<file path="src/rtl/ocl_arb_pkg.sv">
// Shared types and constants for the OCL AXI-Lite arbiter: FSM states, grant
// encoding, AXI response codes and the data word returned on a timeout.
package ocl_arb_pkg;

  typedef enum logic [2:0] {
    IDLE,
    ISSUE,
    WAIT_RSP,
    RESP_B,
    RESP_R
  } state_t;

  typedef enum logic {
    READ  = 1'b0,
    WRITE = 1'b1
  } grant_t;

  localparam logic [1:0]  RESP_OKAY    = 2'b00;
  localparam logic [1:0]  RESP_SLVERR  = 2'b10;
  localparam logic [31:0] TIMEOUT_DATA = 32'hDEAD_BEEF;

endpackage

</file>
<file path="src/rtl/ocl_rr_arb2.sv">
// Two-requester round-robin arbiter (write vs read). On a tie the requester
// that did not win last time is granted; last_grant resets to READ.
module ocl_rr_arb2
  import ocl_arb_pkg::*;
(
  input  logic clk_i,
  input  logic rst_i,
  input  logic wr_req_i,
  input  logic rd_req_i,
  input  logic accept_i,
  output logic gnt_valid_o,
  output logic gnt_write_o
);

  grant_t last_grant_q, last_grant_d;

  always_comb begin
    gnt_valid_o  = wr_req_i | rd_req_i;
    gnt_write_o  = wr_req_i;
    last_grant_d = last_grant_q;
    if (wr_req_i && rd_req_i) begin
      gnt_write_o = (last_grant_q == READ);
    end
    if (accept_i && gnt_valid_o) begin
      last_grant_d = gnt_write_o ? WRITE : READ;
    end
  end

  always_ff @(posedge clk_i or posedge rst_i) begin
    if (rst_i) begin
      last_grant_q <= READ;
    end else begin
      last_grant_q <= last_grant_d;
    end
  end

endmodule

</file>
<file path="src/rtl/ocl_axil_arbiter.sv">
// OCL AXI-Lite slave front end: buffers AW/W/AR, serialises one register request
// at a time and returns B/R. Optional response timeout under OCL_TIMEOUT_EN.
module ocl_axil_arbiter
  import ocl_arb_pkg::*;
#(
  parameter int ADDR_W      = 32,
  parameter int DATA_W      = 32,
  parameter int TIMEOUT_CYC = 256
) (
  input  logic                clk_main_a0,
  input  logic                rst_main,
  input  logic                sh_ocl_awvalid,
  input  logic [31:0]         sh_ocl_awaddr,
  output logic                ocl_sh_awready,
  input  logic                sh_ocl_wvalid,
  input  logic [DATA_W-1:0]   sh_ocl_wdata,
  input  logic [DATA_W/8-1:0] sh_ocl_wstrb,
  output logic                ocl_sh_wready,
  output logic                ocl_sh_bvalid,
  output logic [1:0]          ocl_sh_bresp,
  input  logic                sh_ocl_bready,
  input  logic                sh_ocl_arvalid,
  input  logic [31:0]         sh_ocl_araddr,
  output logic                ocl_sh_arready,
  output logic                ocl_sh_rvalid,
  output logic [DATA_W-1:0]   ocl_sh_rdata,
  output logic [1:0]          ocl_sh_rresp,
  input  logic                sh_ocl_rready,
  output logic                req_valid,
  output logic                req_write,
  output logic [ADDR_W-1:0]   req_addr,
  output logic [DATA_W-1:0]   req_wdata,
  output logic [DATA_W/8-1:0] req_wstrb,
  input  logic                req_ready,
  input  logic                rsp_valid,
  input  logic [DATA_W-1:0]   rsp_rdata,
  input  logic                rsp_err
);

  state_t                state_q, state_d;
  logic                  aw_full_q, w_full_q, ar_full_q;
  logic [ADDR_W-1:0]     aw_addr_q, ar_addr_q;
  logic [DATA_W-1:0]     w_data_q;
  logic [DATA_W/8-1:0]   w_strb_q;
  logic                  req_write_q;
  logic [ADDR_W-1:0]     req_addr_q;
  logic [DATA_W-1:0]     req_wdata_q;
  logic [DATA_W/8-1:0]   req_wstrb_q;
  logic [DATA_W-1:0]     rdata_q;
  logic [1:0]            resp_q;
  logic                  gnt_valid, gnt_write, b_done, r_done, rsp_take, timeout_hit;

  // Readies are gated by reset so every output reads 0 while reset is held.
  assign ocl_sh_awready = ~aw_full_q & ~rst_main;
  assign ocl_sh_wready  = ~w_full_q & ~rst_main;
  assign ocl_sh_arready = ~ar_full_q & ~rst_main;

  assign b_done = (state_q == RESP_B) & sh_ocl_bready;
  assign r_done = (state_q == RESP_R) & sh_ocl_rready;

  ocl_rr_arb2 u_rr_arb (
    .clk_i       (clk_main_a0),
    .rst_i       (rst_main),
    .wr_req_i    (aw_full_q & w_full_q),
    .rd_req_i    (ar_full_q),
    .accept_i    (state_q == IDLE),
    .gnt_valid_o (gnt_valid),
    .gnt_write_o (gnt_write)
  );

`ifdef OCL_TIMEOUT_EN
  logic [15:0] tmo_cnt_q;

  always_ff @(posedge clk_main_a0 or posedge rst_main) begin
    if (rst_main) begin
      tmo_cnt_q <= '0;
    end else if (state_q == ISSUE) begin
      tmo_cnt_q <= '0;
    end else if (state_q == WAIT_RSP) begin
      tmo_cnt_q <= tmo_cnt_q + 16'd1;
    end
  end

  assign timeout_hit = (state_q == WAIT_RSP) && (tmo_cnt_q == 16'(TIMEOUT_CYC - 1));
`else
  logic unused_timeout_cfg;
  assign unused_timeout_cfg = (TIMEOUT_CYC == 0);
  assign timeout_hit = 1'b0;
`endif

  always_comb begin
    state_d  = state_q;
    rsp_take = 1'b0;
    case (state_q)
      IDLE:     if (gnt_valid) state_d = ISSUE;
      ISSUE:    if (req_ready) state_d = WAIT_RSP;
      WAIT_RSP: begin
        if (rsp_valid || timeout_hit) begin
          rsp_take = 1'b1;
          state_d  = req_write_q ? RESP_B : RESP_R;
        end
      end
      RESP_B:   if (sh_ocl_bready) state_d = IDLE;
      RESP_R:   if (sh_ocl_rready) state_d = IDLE;
      default:  state_d = IDLE;
    endcase
  end

  always_ff @(posedge clk_main_a0 or posedge rst_main) begin
    if (rst_main) begin
      state_q <= IDLE;
    end else begin
      state_q <= state_d;
    end
  end

  // Holding registers stay full until their response handshake completes.
  always_ff @(posedge clk_main_a0 or posedge rst_main) begin
    if (rst_main) begin
      aw_full_q <= 1'b0;
      w_full_q  <= 1'b0;
      ar_full_q <= 1'b0;
      aw_addr_q <= '0;
      ar_addr_q <= '0;
      w_data_q  <= '0;
      w_strb_q  <= '0;
    end else begin
      if (sh_ocl_awvalid && ocl_sh_awready) begin
        aw_full_q <= 1'b1;
        aw_addr_q <= sh_ocl_awaddr[ADDR_W-1:0];
      end else if (b_done) begin
        aw_full_q <= 1'b0;
      end
      if (sh_ocl_wvalid && ocl_sh_wready) begin
        w_full_q <= 1'b1;
        w_data_q <= sh_ocl_wdata;
        w_strb_q <= sh_ocl_wstrb;
      end else if (b_done) begin
        w_full_q <= 1'b0;
      end
      if (sh_ocl_arvalid && ocl_sh_arready) begin
        ar_full_q <= 1'b1;
        ar_addr_q <= sh_ocl_araddr[ADDR_W-1:0];
      end else if (r_done) begin
        ar_full_q <= 1'b0;
      end
    end
  end

  // A real rsp_valid wins over a timeout landing in the same cycle.
  always_ff @(posedge clk_main_a0 or posedge rst_main) begin
    if (rst_main) begin
      req_write_q <= 1'b0;
      req_addr_q  <= '0;
      req_wdata_q <= '0;
      req_wstrb_q <= '0;
      rdata_q     <= '0;
      resp_q      <= RESP_OKAY;
    end else begin
      if (state_q == IDLE && gnt_valid) begin
        req_write_q <= gnt_write;
        req_addr_q  <= gnt_write ? aw_addr_q : ar_addr_q;
        req_wdata_q <= w_data_q;
        req_wstrb_q <= w_strb_q;
      end
      if (rsp_take) begin
        if (rsp_valid) begin
          rdata_q <= rsp_rdata;
          resp_q  <= rsp_err ? RESP_SLVERR : RESP_OKAY;
        end else begin
          rdata_q <= DATA_W'(TIMEOUT_DATA);
          resp_q  <= RESP_SLVERR;
        end
      end
    end
  end

  assign req_valid     = (state_q == ISSUE);
  assign req_write     = req_write_q;
  assign req_addr      = req_addr_q;
  assign req_wdata     = req_wdata_q;
  assign req_wstrb     = req_wstrb_q;
  assign ocl_sh_bvalid = (state_q == RESP_B);
  assign ocl_sh_bresp  = resp_q;
  assign ocl_sh_rvalid = (state_q == RESP_R);
  assign ocl_sh_rdata  = rdata_q;
  assign ocl_sh_rresp  = resp_q;

endmodule

</file>
<file path="config.mk">
export PLATFORM = ihp-sg13g2
export DESIGN_NAME = ocl_axil_arbiter
export DESIGN_NICKNAME = d
export VERILOG_FILES = /design/src/rtl/ocl_arb_pkg.sv /design/src/rtl/ocl_rr_arb2.sv /design/src/rtl/ocl_axil_arbiter.sv
export SDC_FILE = /design/constraint.sdc
export NUM_CORES = 1
export LEC_CHECK = 0
export ABC_AREA = 0
export BUFFER_PORTS_ARGS = -buffer_cell sg13g2_buf_2
export CORE_MARGIN = 24
export CORE_UTILIZATION = 40
export DETAILED_ROUTE_END_ITERATION = 12
export HOLD_SLACK_MARGIN = 0.08
export RECOVER_POWER = 50
export SLEW_MARGIN = 30
export SYNTH_ARGS = -nofsm -noshare
export SYNTH_HDL_FRONTEND = slang
export SYNTH_SLANG_ARGS = --single-unit
</file>
<file path="constraint.sdc">
create_clock -name clk_main_a0 -period 6.8 [get_ports clk_main_a0]
set_input_delay 1.36 -clock clk_main_a0 [delete_from_list [all_inputs] [get_ports clk_main_a0]]
set_output_delay 1.36 -clock clk_main_a0 [all_outputs]
set_load 0.02 [all_outputs]
</file>
<file path="ihp-sg13g2_excerpts/config.mk">
# Excerpt of ihp-sg13g2/config.mk
# A value set with ?= is a default, which the design's own settings replace.
export DONT_USE_CELLS += \
sg13g2_lgcp_1 \
sg13g2_sighold \
sg13g2_slgcp_1 \
sg13g2_dfrbp_2
export IO_PLACER_V ?= Metal2
export IO_PLACER_H ?= Metal3
export CORE_MARGIN ?= 17.5
export PLACE_DENSITY ?= 0.65
export MIN_ROUTING_LAYER    ?= Metal2
export MAX_ROUTING_LAYER    ?= Metal5
</file>
<file path="ihp-sg13g2_excerpts/tech.lef">
# Excerpt of ihp-sg13g2/lef/sg13g2_tech.lef
LAYER Metal1
  TYPE ROUTING ;
  DIRECTION HORIZONTAL ;
  PITCH 0.42 ;
  WIDTH 0.16 ;
END Metal1
LAYER Metal2
  TYPE ROUTING ;
  DIRECTION VERTICAL ;
  PITCH 0.48 ;
  WIDTH 0.20 ;
END Metal2
LAYER Metal3
  TYPE ROUTING ;
  DIRECTION HORIZONTAL ;
  PITCH 0.42 ;
  WIDTH 0.20 ;
END Metal3
LAYER Metal4
  TYPE ROUTING ;
  DIRECTION VERTICAL ;
  PITCH 0.48 ;
  WIDTH 0.20 ;
END Metal4
LAYER Metal5
  TYPE ROUTING ;
  DIRECTION HORIZONTAL ;
  PITCH 0.42 ;
  WIDTH 0.20 ;
END Metal5
# Excerpt of ihp-sg13g2/lef/sg13g2_stdcell.lef
SITE CoreSite
  CLASS CORE ;
  SIZE 0.48 BY 3.78 ;
END CoreSite
</file>
<file path="ihp-sg13g2_excerpts/setRC.tcl">
# Excerpt of ihp-sg13g2/setRC.tcl
# kohm/um and pF/um, for estimates until the routed wires are extracted.
set_layer_rc -layer Metal2 -resistance 2.53519E-03 -capacitance 1.69121E-04
set_layer_rc -layer Metal3 -resistance 1.54329E-03 -capacitance 1.82832E-04
set_layer_rc -layer Metal4 -resistance 6.31424E-04 -capacitance 1.66454E-04
set_layer_rc -layer Metal5 -resistance 6.84051E-04 -capacitance 8.57431E-05
set_wire_rc -signal -resistance 2.07259E-03 -capacitance 1.73072E-04
set_wire_rc -clock -resistance 2.48603E-03 -capacitance 1.44812E-04
</file>
<file path="ihp-sg13g2_excerpts/cells.lib">
/* An excerpt, not the whole library; the values are those that the flow read. Cells: for some kinds
   of gate, the type with the most total area after synthesis. Some cells of the worst setup path
   after synthesis are included. Delay tables are given for some arcs of that path, cut to the rows
   and columns near its slews and loads. Everything else is left out. */
/* ihp-sg13g2/lib/sg13g2_stdcell_typ_1p20V_25C.lib */
library (sg13g2_stdcell_typ_1p20V_25C) {
  delay_model : table_lookup;
  capacitive_load_unit (1,pf);
  leakage_power_unit : "1pW";
  time_unit : "1ns";
  voltage_unit : "1V";
  nom_temperature : 25;
  nom_voltage : 1.2;
  operating_conditions (sg13g2_stdcell_typ_1p20V_25C) {
    process : 1;
    temperature : 25;
    voltage : 1.2;
  }
  lu_table_template (TIMING_DELAY_7x7ds1) {
    variable_1 : input_net_transition;
    variable_2 : total_output_net_capacitance;
  }
  cell (sg13g2_buf_8) {
    area : 23.5872;
    cell_leakage_power : 692.69;
    pin (X) {
      direction : "output";
      function : "A";
    }
    pin (A) {
      direction : "input";
      capacitance : 0.00856578;
    }
  }
  cell (sg13g2_dfrbpq_1) {
    area : 48.9888;
    cell_leakage_power : 510.516;
    pin (Q) {
      direction : "output";
      function : "IQ";
    }
    pin (CLK) {
      direction : "input";
      capacitance : 0.00276968;
    }
    pin (D) {
      direction : "input";
      capacitance : 0.00141962;
    }
    pin (RESET_B) {
      direction : "input";
      capacitance : 0.00508666;
    }
    ff (IQ,IQN) {
      clear : "RESET_B'";
      clocked_on : "CLK";
      next_state : "D";
    }
  }
  cell (sg13g2_mux2_1) {
    area : 18.144;
    cell_leakage_power : 246.339;
    pin (X) {
      direction : "output";
      function : "(!S*A0)+(S*A1)";
    }
    pin (A0) {
      direction : "input";
      capacitance : 0.00278055;
    }
    pin (A1) {
      direction : "input";
      capacitance : 0.00288461;
    }
    pin (S) {
      direction : "input";
      capacitance : 0.00505031;
    }
  }
  cell (sg13g2_nand2_1) {
    area : 7.2576;
    cell_leakage_power : 81.2456;
    pin (Y) {
      direction : "output";
      function : "!(A*B)";
    }
    pin (A) {
      direction : "input";
      capacitance : 0.00288593;
    }
    pin (B) {
      direction : "input";
      capacitance : 0.00297812;
    }
  }
  cell (sg13g2_nor2_1) {
    area : 7.2576;
    pin (Y) {
      direction : "output";
      function : "!(A+B)";
      timing () {
        related_pin : "B";
        timing_sense : negative_unate;
        timing_type : combinational;
        cell_rise (TIMING_DELAY_7x7ds1) {
          index_1 ("0.0186, 0.0966, 0.174");
          index_2 ("0.001, 0.0234, 0.039");
          values ( \
            "0.0354437, 0.167884, 0.257977", \
            "0.0583183, 0.203188, 0.293381", \
            "0.0706742, 0.236449, 0.327929" \
          );
        }
      }
    }
    pin (A) {
      direction : "input";
      capacitance : 0.00304068;
    }
    pin (B) {
      direction : "input";
      capacitance : 0.00291906;
    }
  }
}
</file>
# --- Yosys cells after proc, flatten, opt, wreduce, memory -nomap -nowiden ---
# Index checks and enable logic that the tools add are counted.
op_classes:
  muxes: 20
  n_bitwise: 12
  n_eq_ne: 9
  n_reduce_logical: 10
op_table:
  columns: ["operator", "count"]
  rows:
  - ["$mux W32", 2]
  - ["$mux W3", 6]
  - ["$pmux W3 S5", 1]
  - ["$mux W1", 9]
  - ["$and A1 B1 Y1", 6]
  - ["$eq A3 B2 Y1 const B", 2]
  - ["$ne A2 B1 Y1 const B", 3]
  - ["$reduce_bool A2 Y1", 3]
  - ["$logic_and A1 B1 Y1", 5]
  - ["$not A1 Y1", 5]
  - ["$reduce_and A5 Y1", 1]
  - ["$mux W2", 2]
  - ["$ne A2 B2 Y1 const B", 2]
  - ["$eq A3 B1 Y1 const B", 1]
  - ["$eq A3 B3 Y1 const B", 1]
  - ["$logic_not A3 Y1", 1]
  - ["$or A1 B1 Y1", 1]
word_totals:
  out_inout_bits: 111
  ff_bits: 210
  elab_cells: 66
  inputBits: 142

# --- Longest topological paths before layout ---
logic_depth:
  depth_word: 4
  depth_mapped: 7
  depth_no_buf: 4

# --- By module ---
# A second synthesis with hierarchy kept.
hier_totals:
  cells_unflattened: 527
  area_unflattened_um2: 15426.0
modules_own_cells:
  columns: ["mod", "cells_per_inst", "instances", "seq_area_each_um2", "area_each_um2"]
  rows:
  - ["ocl_axil_arbiter", 519, 1, 10189.7, 15320.8]
  - ["ocl_rr_arb2", 8, 1, 49.0, 105.2]

# --- Least setup slack after synthesis ---
# No wires, ideal clock.
synth_path:
  path_kind: "input-to-output"
  startpoint: "input rst_main"
  endpoint: "output ocl_sh_arready"
  arrival_ns: 1.518
  n_path_buf: 0
  slack_ns: 3.922
  cell_stages: 1
  t_required_ns: 5.440
  path_cell_list: "nor2_1"
synth_between:
  elab_chain_len: 2
synth_rtl:
  columns: ["element", "line", "text"]
  rows:
  - ["start: declaration", "ocl_axil_arbiter.sv:11", "input logic rst_main,"]
  - ["$not A1 Y1", "ocl_axil_arbiter.sv:56", "assign ocl_sh_arready = ~ar_full_q & ~rst_main;"]
  - ["$and A1 B1 Y1", "ocl_axil_arbiter.sv:56", null]
  - ["end: declaration", "ocl_axil_arbiter.sv:24", "output logic ocl_sh_arready,"]
# Every way passes these cells.

# --- Worst setup path in the final report ---
layout_path:
  startpoint: "input rst_main"
  endpoint: "output ocl_sh_wready"
layout_between:
  elab_chain_len: 2
layout_rtl:
  columns: ["element", "line", "text"]
  rows:
  - ["$not A1 Y1", "ocl_axil_arbiter.sv:55", "assign ocl_sh_wready = ~w_full_q & ~rst_main;"]
  - ["$and A1 B1 Y1", "ocl_axil_arbiter.sv:55", null]
  - ["end: declaration", "ocl_axil_arbiter.sv:18", "output logic ocl_sh_wready,"]
# Every way passes these cells.

# --- Use of the excerpt's cells after synthesis ---
synth_cells_by_type:
  columns: ["cell_type", "count", "total_area_um2"]
  rows:
  - ["dfrbpq_1", 208, 10189.7]
  - ["mux2_1", 226, 4100.5]
  - ["buf_8", 9, 212.3]
  - ["nand2_1", 14, 101.6]
  - ["nor2_1", 7, 50.8]
  - ["types not in the excerpt (18)", 63, 805.5]
  - ["all cells", 527, 15460.4]

# --- Cell delays on the worst setup path before layout ---
# No wires, ideal clock.
synth_launch:
  path_kind: "input-to-output"
  port_arrival_ns: 1.3600
synth_arcs:
  columns: ["cell_type", "pins", "edge_in_out", "input_transition_ns", "load_cap_pF", "arc_delay_ns", "out_arrival_ns"]
  rows:
  - ["nor2_1", "B->Y", "fall->rise", 0.0000, 0.0231, 0.1577, 1.5177]
synth_path_end:
  arrival_ns: 1.5177
  t_required_ns: 5.4400
  slack_ns: 3.9223

==> run summary <==
CTS
---------------------------------------------------------------------------------
CTS tree ...........................................................        built
Number of setup buffers added after CTS ............................            0
Count of H-tree levels built during CTS ............................            2
Clock sink count ...................................................          208
CTS buffer count ...................................................           31
Clock network latency to the later pin of the worst-skew pair ......       300 ps
Clock tree root driver cell ........................................        buf_8
Clock-pin transition on the worst setup and hold timing paths ......        30 ps
Resized cells post-CTS .............................................            0
Number of buffers between clock root and the deepest sink ..........            3
Cts-stage hold buffer count ........................................            0

PLACEMENT
---------------------------------------------------------------------------------
Setup slack at placement ...........................................      3787 ps
Final RePlAce weighted congestion ..................................       0.5669
Port Buffers .......................................................          250
Detailed placement HPWL ............................................     26390 µm

STA
---------------------------------------------------------------------------------
Pins over their fanout limit .......................................            0
Min setup slack post-route .........................................      3769 ps
Final-report setup violation count .................................            0
Clock period minus final worst setup slack .........................      3031 ps
Final Hold Violating Endpoints .....................................            0
Worst Skew .........................................................     7.970 ps
FMAX ...............................................................    329.9 MHz
Final slew viol count ..............................................            0
Post-Route Setup TNS ...............................................         0 ps
Share of the cycle needed by the critical path after routing .......       44.58%
RSZ-0062 raised after global routing ...............................           no
Relative max-transition margin .....................................       84.47%
Slew at the pin with the worst max-slew slack ......................     389.4 ps

SYNTH
---------------------------------------------------------------------------------
Leading cell types by total area after synthesis ................... dfrbpq_1 66%, mux2_1 27%, buf_8 1.4%
Most frequent cell after synthesis .................................       mux2_1
Library cell occupying the most area in the post-synthesis netlist .     dfrbpq_1
Most used DFF post-synth ...........................................     dfrbpq_1
FF+latch count, synth ..............................................          208
Syn Inst Count .....................................................          527
Most instantiated cells after synthesis ............................ 226 x mux2_1, 208 x dfrbpq_1, 14 x nand2_1
Seq/Total Area, Yosys ..............................................       65.91%
Number of library cell types mapped by synthesis ...................           23
Area share of the leading cell type in the synthesized netlist .....       65.91%
Combined area of all synthesized cells .............................    15460 µm²
Yosys warnings .....................................................            1
Syn_area_per_cell ..................................................    29.34 µm²

POWER
---------------------------------------------------------------------------------
Standby leakage power ..............................................     1.335 µW
Pwr dens ........................................................... 268.1 nW/µm²
Worst VDD drop .....................................................     3.144 mV

LAYOUT
---------------------------------------------------------------------------------
Area of all sequential standard cells ..............................    10190 µm²
Multi-input combinational cell area ................................     4647 µm²
Fraction of final layout cells sized beyond drive strength 1 .......       22.16%
Nets ...............................................................          986
Antenna cells ......................................................            0
Fillers ............................................................         2043
Layout overhead on the synthesized area ............................       21.78%

STATUS
---------------------------------------------------------------------------------
Status ............................................................. finished clean

CRITICAL PATH
---------------------------------------------------------------------------------
Worst-path maximum fanout ..........................................            4
Capture instance of the worst register-to-register path ............ req_addr[29]
Req. time, crit path ...............................................      5440 ps
Startpoint of the most critical register-to-register path ..........   state_q[1]
Critical path start-end classification ............................. input pin to output port
Crit path capture type .............................................  output port
Setup slack of the worst register-to-register path .................      4840 ps
Arrival time reported for the critical path endpoint ...............      1670 ps
Ordered cell list for the critical path ............................ buf_1 > nor2_1 > buf_2
Maximum single-stage delay on the critical path ....................       130 ps
Startpoint Class ...................................................    input pin
Master of the slowest instance on the critical path ................        buf_2
Depth of the worst register-to-register path .......................            7

GLOBAL ROUTING
---------------------------------------------------------------------------------
Global-route wire length before repair .............................     47450 µm
Pin count of the biggest net entering global routing ...............            9
GR Util All Layers .................................................       7.038%
GRT overflow .......................................................            0
Vias in the first global route .....................................         6002
Number of antenna violations at the first check in global routing ..            0

DIE
---------------------------------------------------------------------------------
Initial cell density of the core ...................................       40.85%
Number of placement rows ...........................................           51
Horiz. Die Dim .....................................................     244.6 µm
Number of placed I/O pins ..........................................          253
Placeable core region ..............................................    37850 µm²
Vertical die dimension .............................................     244.6 µm
Die area ...........................................................    59830 µm²
Tap cell count .....................................................            0

ROUTE
---------------------------------------------------------------------------------
Number of detailed-route iterations in the first pass ..............            4
Residual DRC .......................................................            0
Violation count after the first detailed-routing iteration .........          217
Routed Wire Length .................................................     32430 µm
Routed vias/inst ...................................................        6.050
Post-detailed-route count of antenna-violating nets ................            0
Wirelength per Cell ................................................     38.43 µm
Number of vias after detailed routing ..............................         5106

MIN PATH
---------------------------------------------------------------------------------
Number of cells on the worst hold path .............................            1
Worst hold endpoint ................................................ req_wdata[27]
Hold wc startpoint ................................................. w_data_q[27]
Hold Path Class .................................................... register to register

FLOW RUN
---------------------------------------------------------------------------------
Max-cap violations .................................................            0

==> registers in the layout, indices dropped and copies added (netlist names) <==
name and cells:
req_wdata 32, aw_full_q 1, aw_addr_q 32, state_q 3, ocl_sh_rdata 32, ar_addr_q 32, req_addr 32, w_data_q 32
u_rr_arb.last_grant_q 1, req_wstrb 4, ocl_sh_bresp 1, w_full_q 1, w_strb_q 4, ar_full_q 1
==> metrics by stage <==
stage | hold WS, ps | instances | power (µW) | area (µm²) | utilization (%)
global placement | 301.2 | 811 | 4108 | 17640 | 46.61
CTS | 317.1 | 844 | 5163 | 19030 | 50.28
floorplan | 287.5 | 528 | 3768 | 15470 | -
global route | 323.5 | 844 | 5268 | 18830 | 49.75
detailed placement | 306.1 | 811 | 4159 | 17640 | 46.61
finish | 312.9 | 844 | 5047 | 18830 | 49.75
==> layer usage <==
layer | GRT usage, % | wire length (µm) | vias to the layer above
Metal2 | 17.62 | 18000 | 2409
Metal1 | - | - | 2661
Metal5 | 0 | 0 | -
Metal3 | 11.09 | 14150 | 36
Metal4 | 0.1466 | 287 | 0
==> placed cells by master, fill, tap and decap left out <==
cell      instances
a21o_1            1
tielo             2
a21oi_1           2
a22oi_1           2
buf_1           172
mux2_2            8
dfrbpq_1        208
nor2b_1           9
buf_2           146
mux2_1          226
nand2_1          14
buf_8             5
nand2b_1          2
nor3_1            2
buf_16           28
o21ai_1           1
and2_1            1
nor2_1            7
nand3_1           5
inv_1             3
==> kinds of logic after synthesis <==
logic type	share of synthesized area, %
muxes	27.56
buffers and inverters	3.920
other	0.04694
AOI/OAI and AO/OA	0.3985
DFF	65.91
and+or+nand+nor	2.171
==> area by class of cell <==
cell class | count | area share (%)
Sequential cell | 208 | 54.12
Multi-Input combinational cell | 280 | 24.68
Timing Repair Buffer | 318 | 13.66
Clock buffer | 33 | 7.372
Inverter | 3 | 0.08673
Tie cell | 2 | 0.07709
==> worst max path at each step <==
| stage | start | end | slack (ps) | cells past startpoint |
|---|---|---|---|---|
| 3_3_place_gp | rst_main | ocl_sh_wready | 3800 | 3 |
| 2_1_floorplan | rst_main | ar_addr_q[0] | 1710 | 1 |
| 3_5_place_dp | rst_main | ocl_sh_rdata[24] | 3790 | 8 |
| 4_1_cts | rst_main | ocl_sh_wready | 3790 | 3 |
| 5_1_grt | rst_main | ocl_sh_awready | 3730 | 3 |
| 6_report | rst_main | ocl_sh_wready | 3770 | 3 |
==> power by group <==
| part | switching, µW | internal, µW |
|---|---|---|
| Combinational | 598 | 721 |
| Clock | 342 | 648 |
| Sequential | 219 | 2520 |
| Total | 1160 | 3890 |
==> worst max-delay path: cells and delay by family <==
kind / cells / cell delay, ps
buf+inv: 2 / 210
simple gates: 1 / 100
Power figures use the tool's default switching activity.
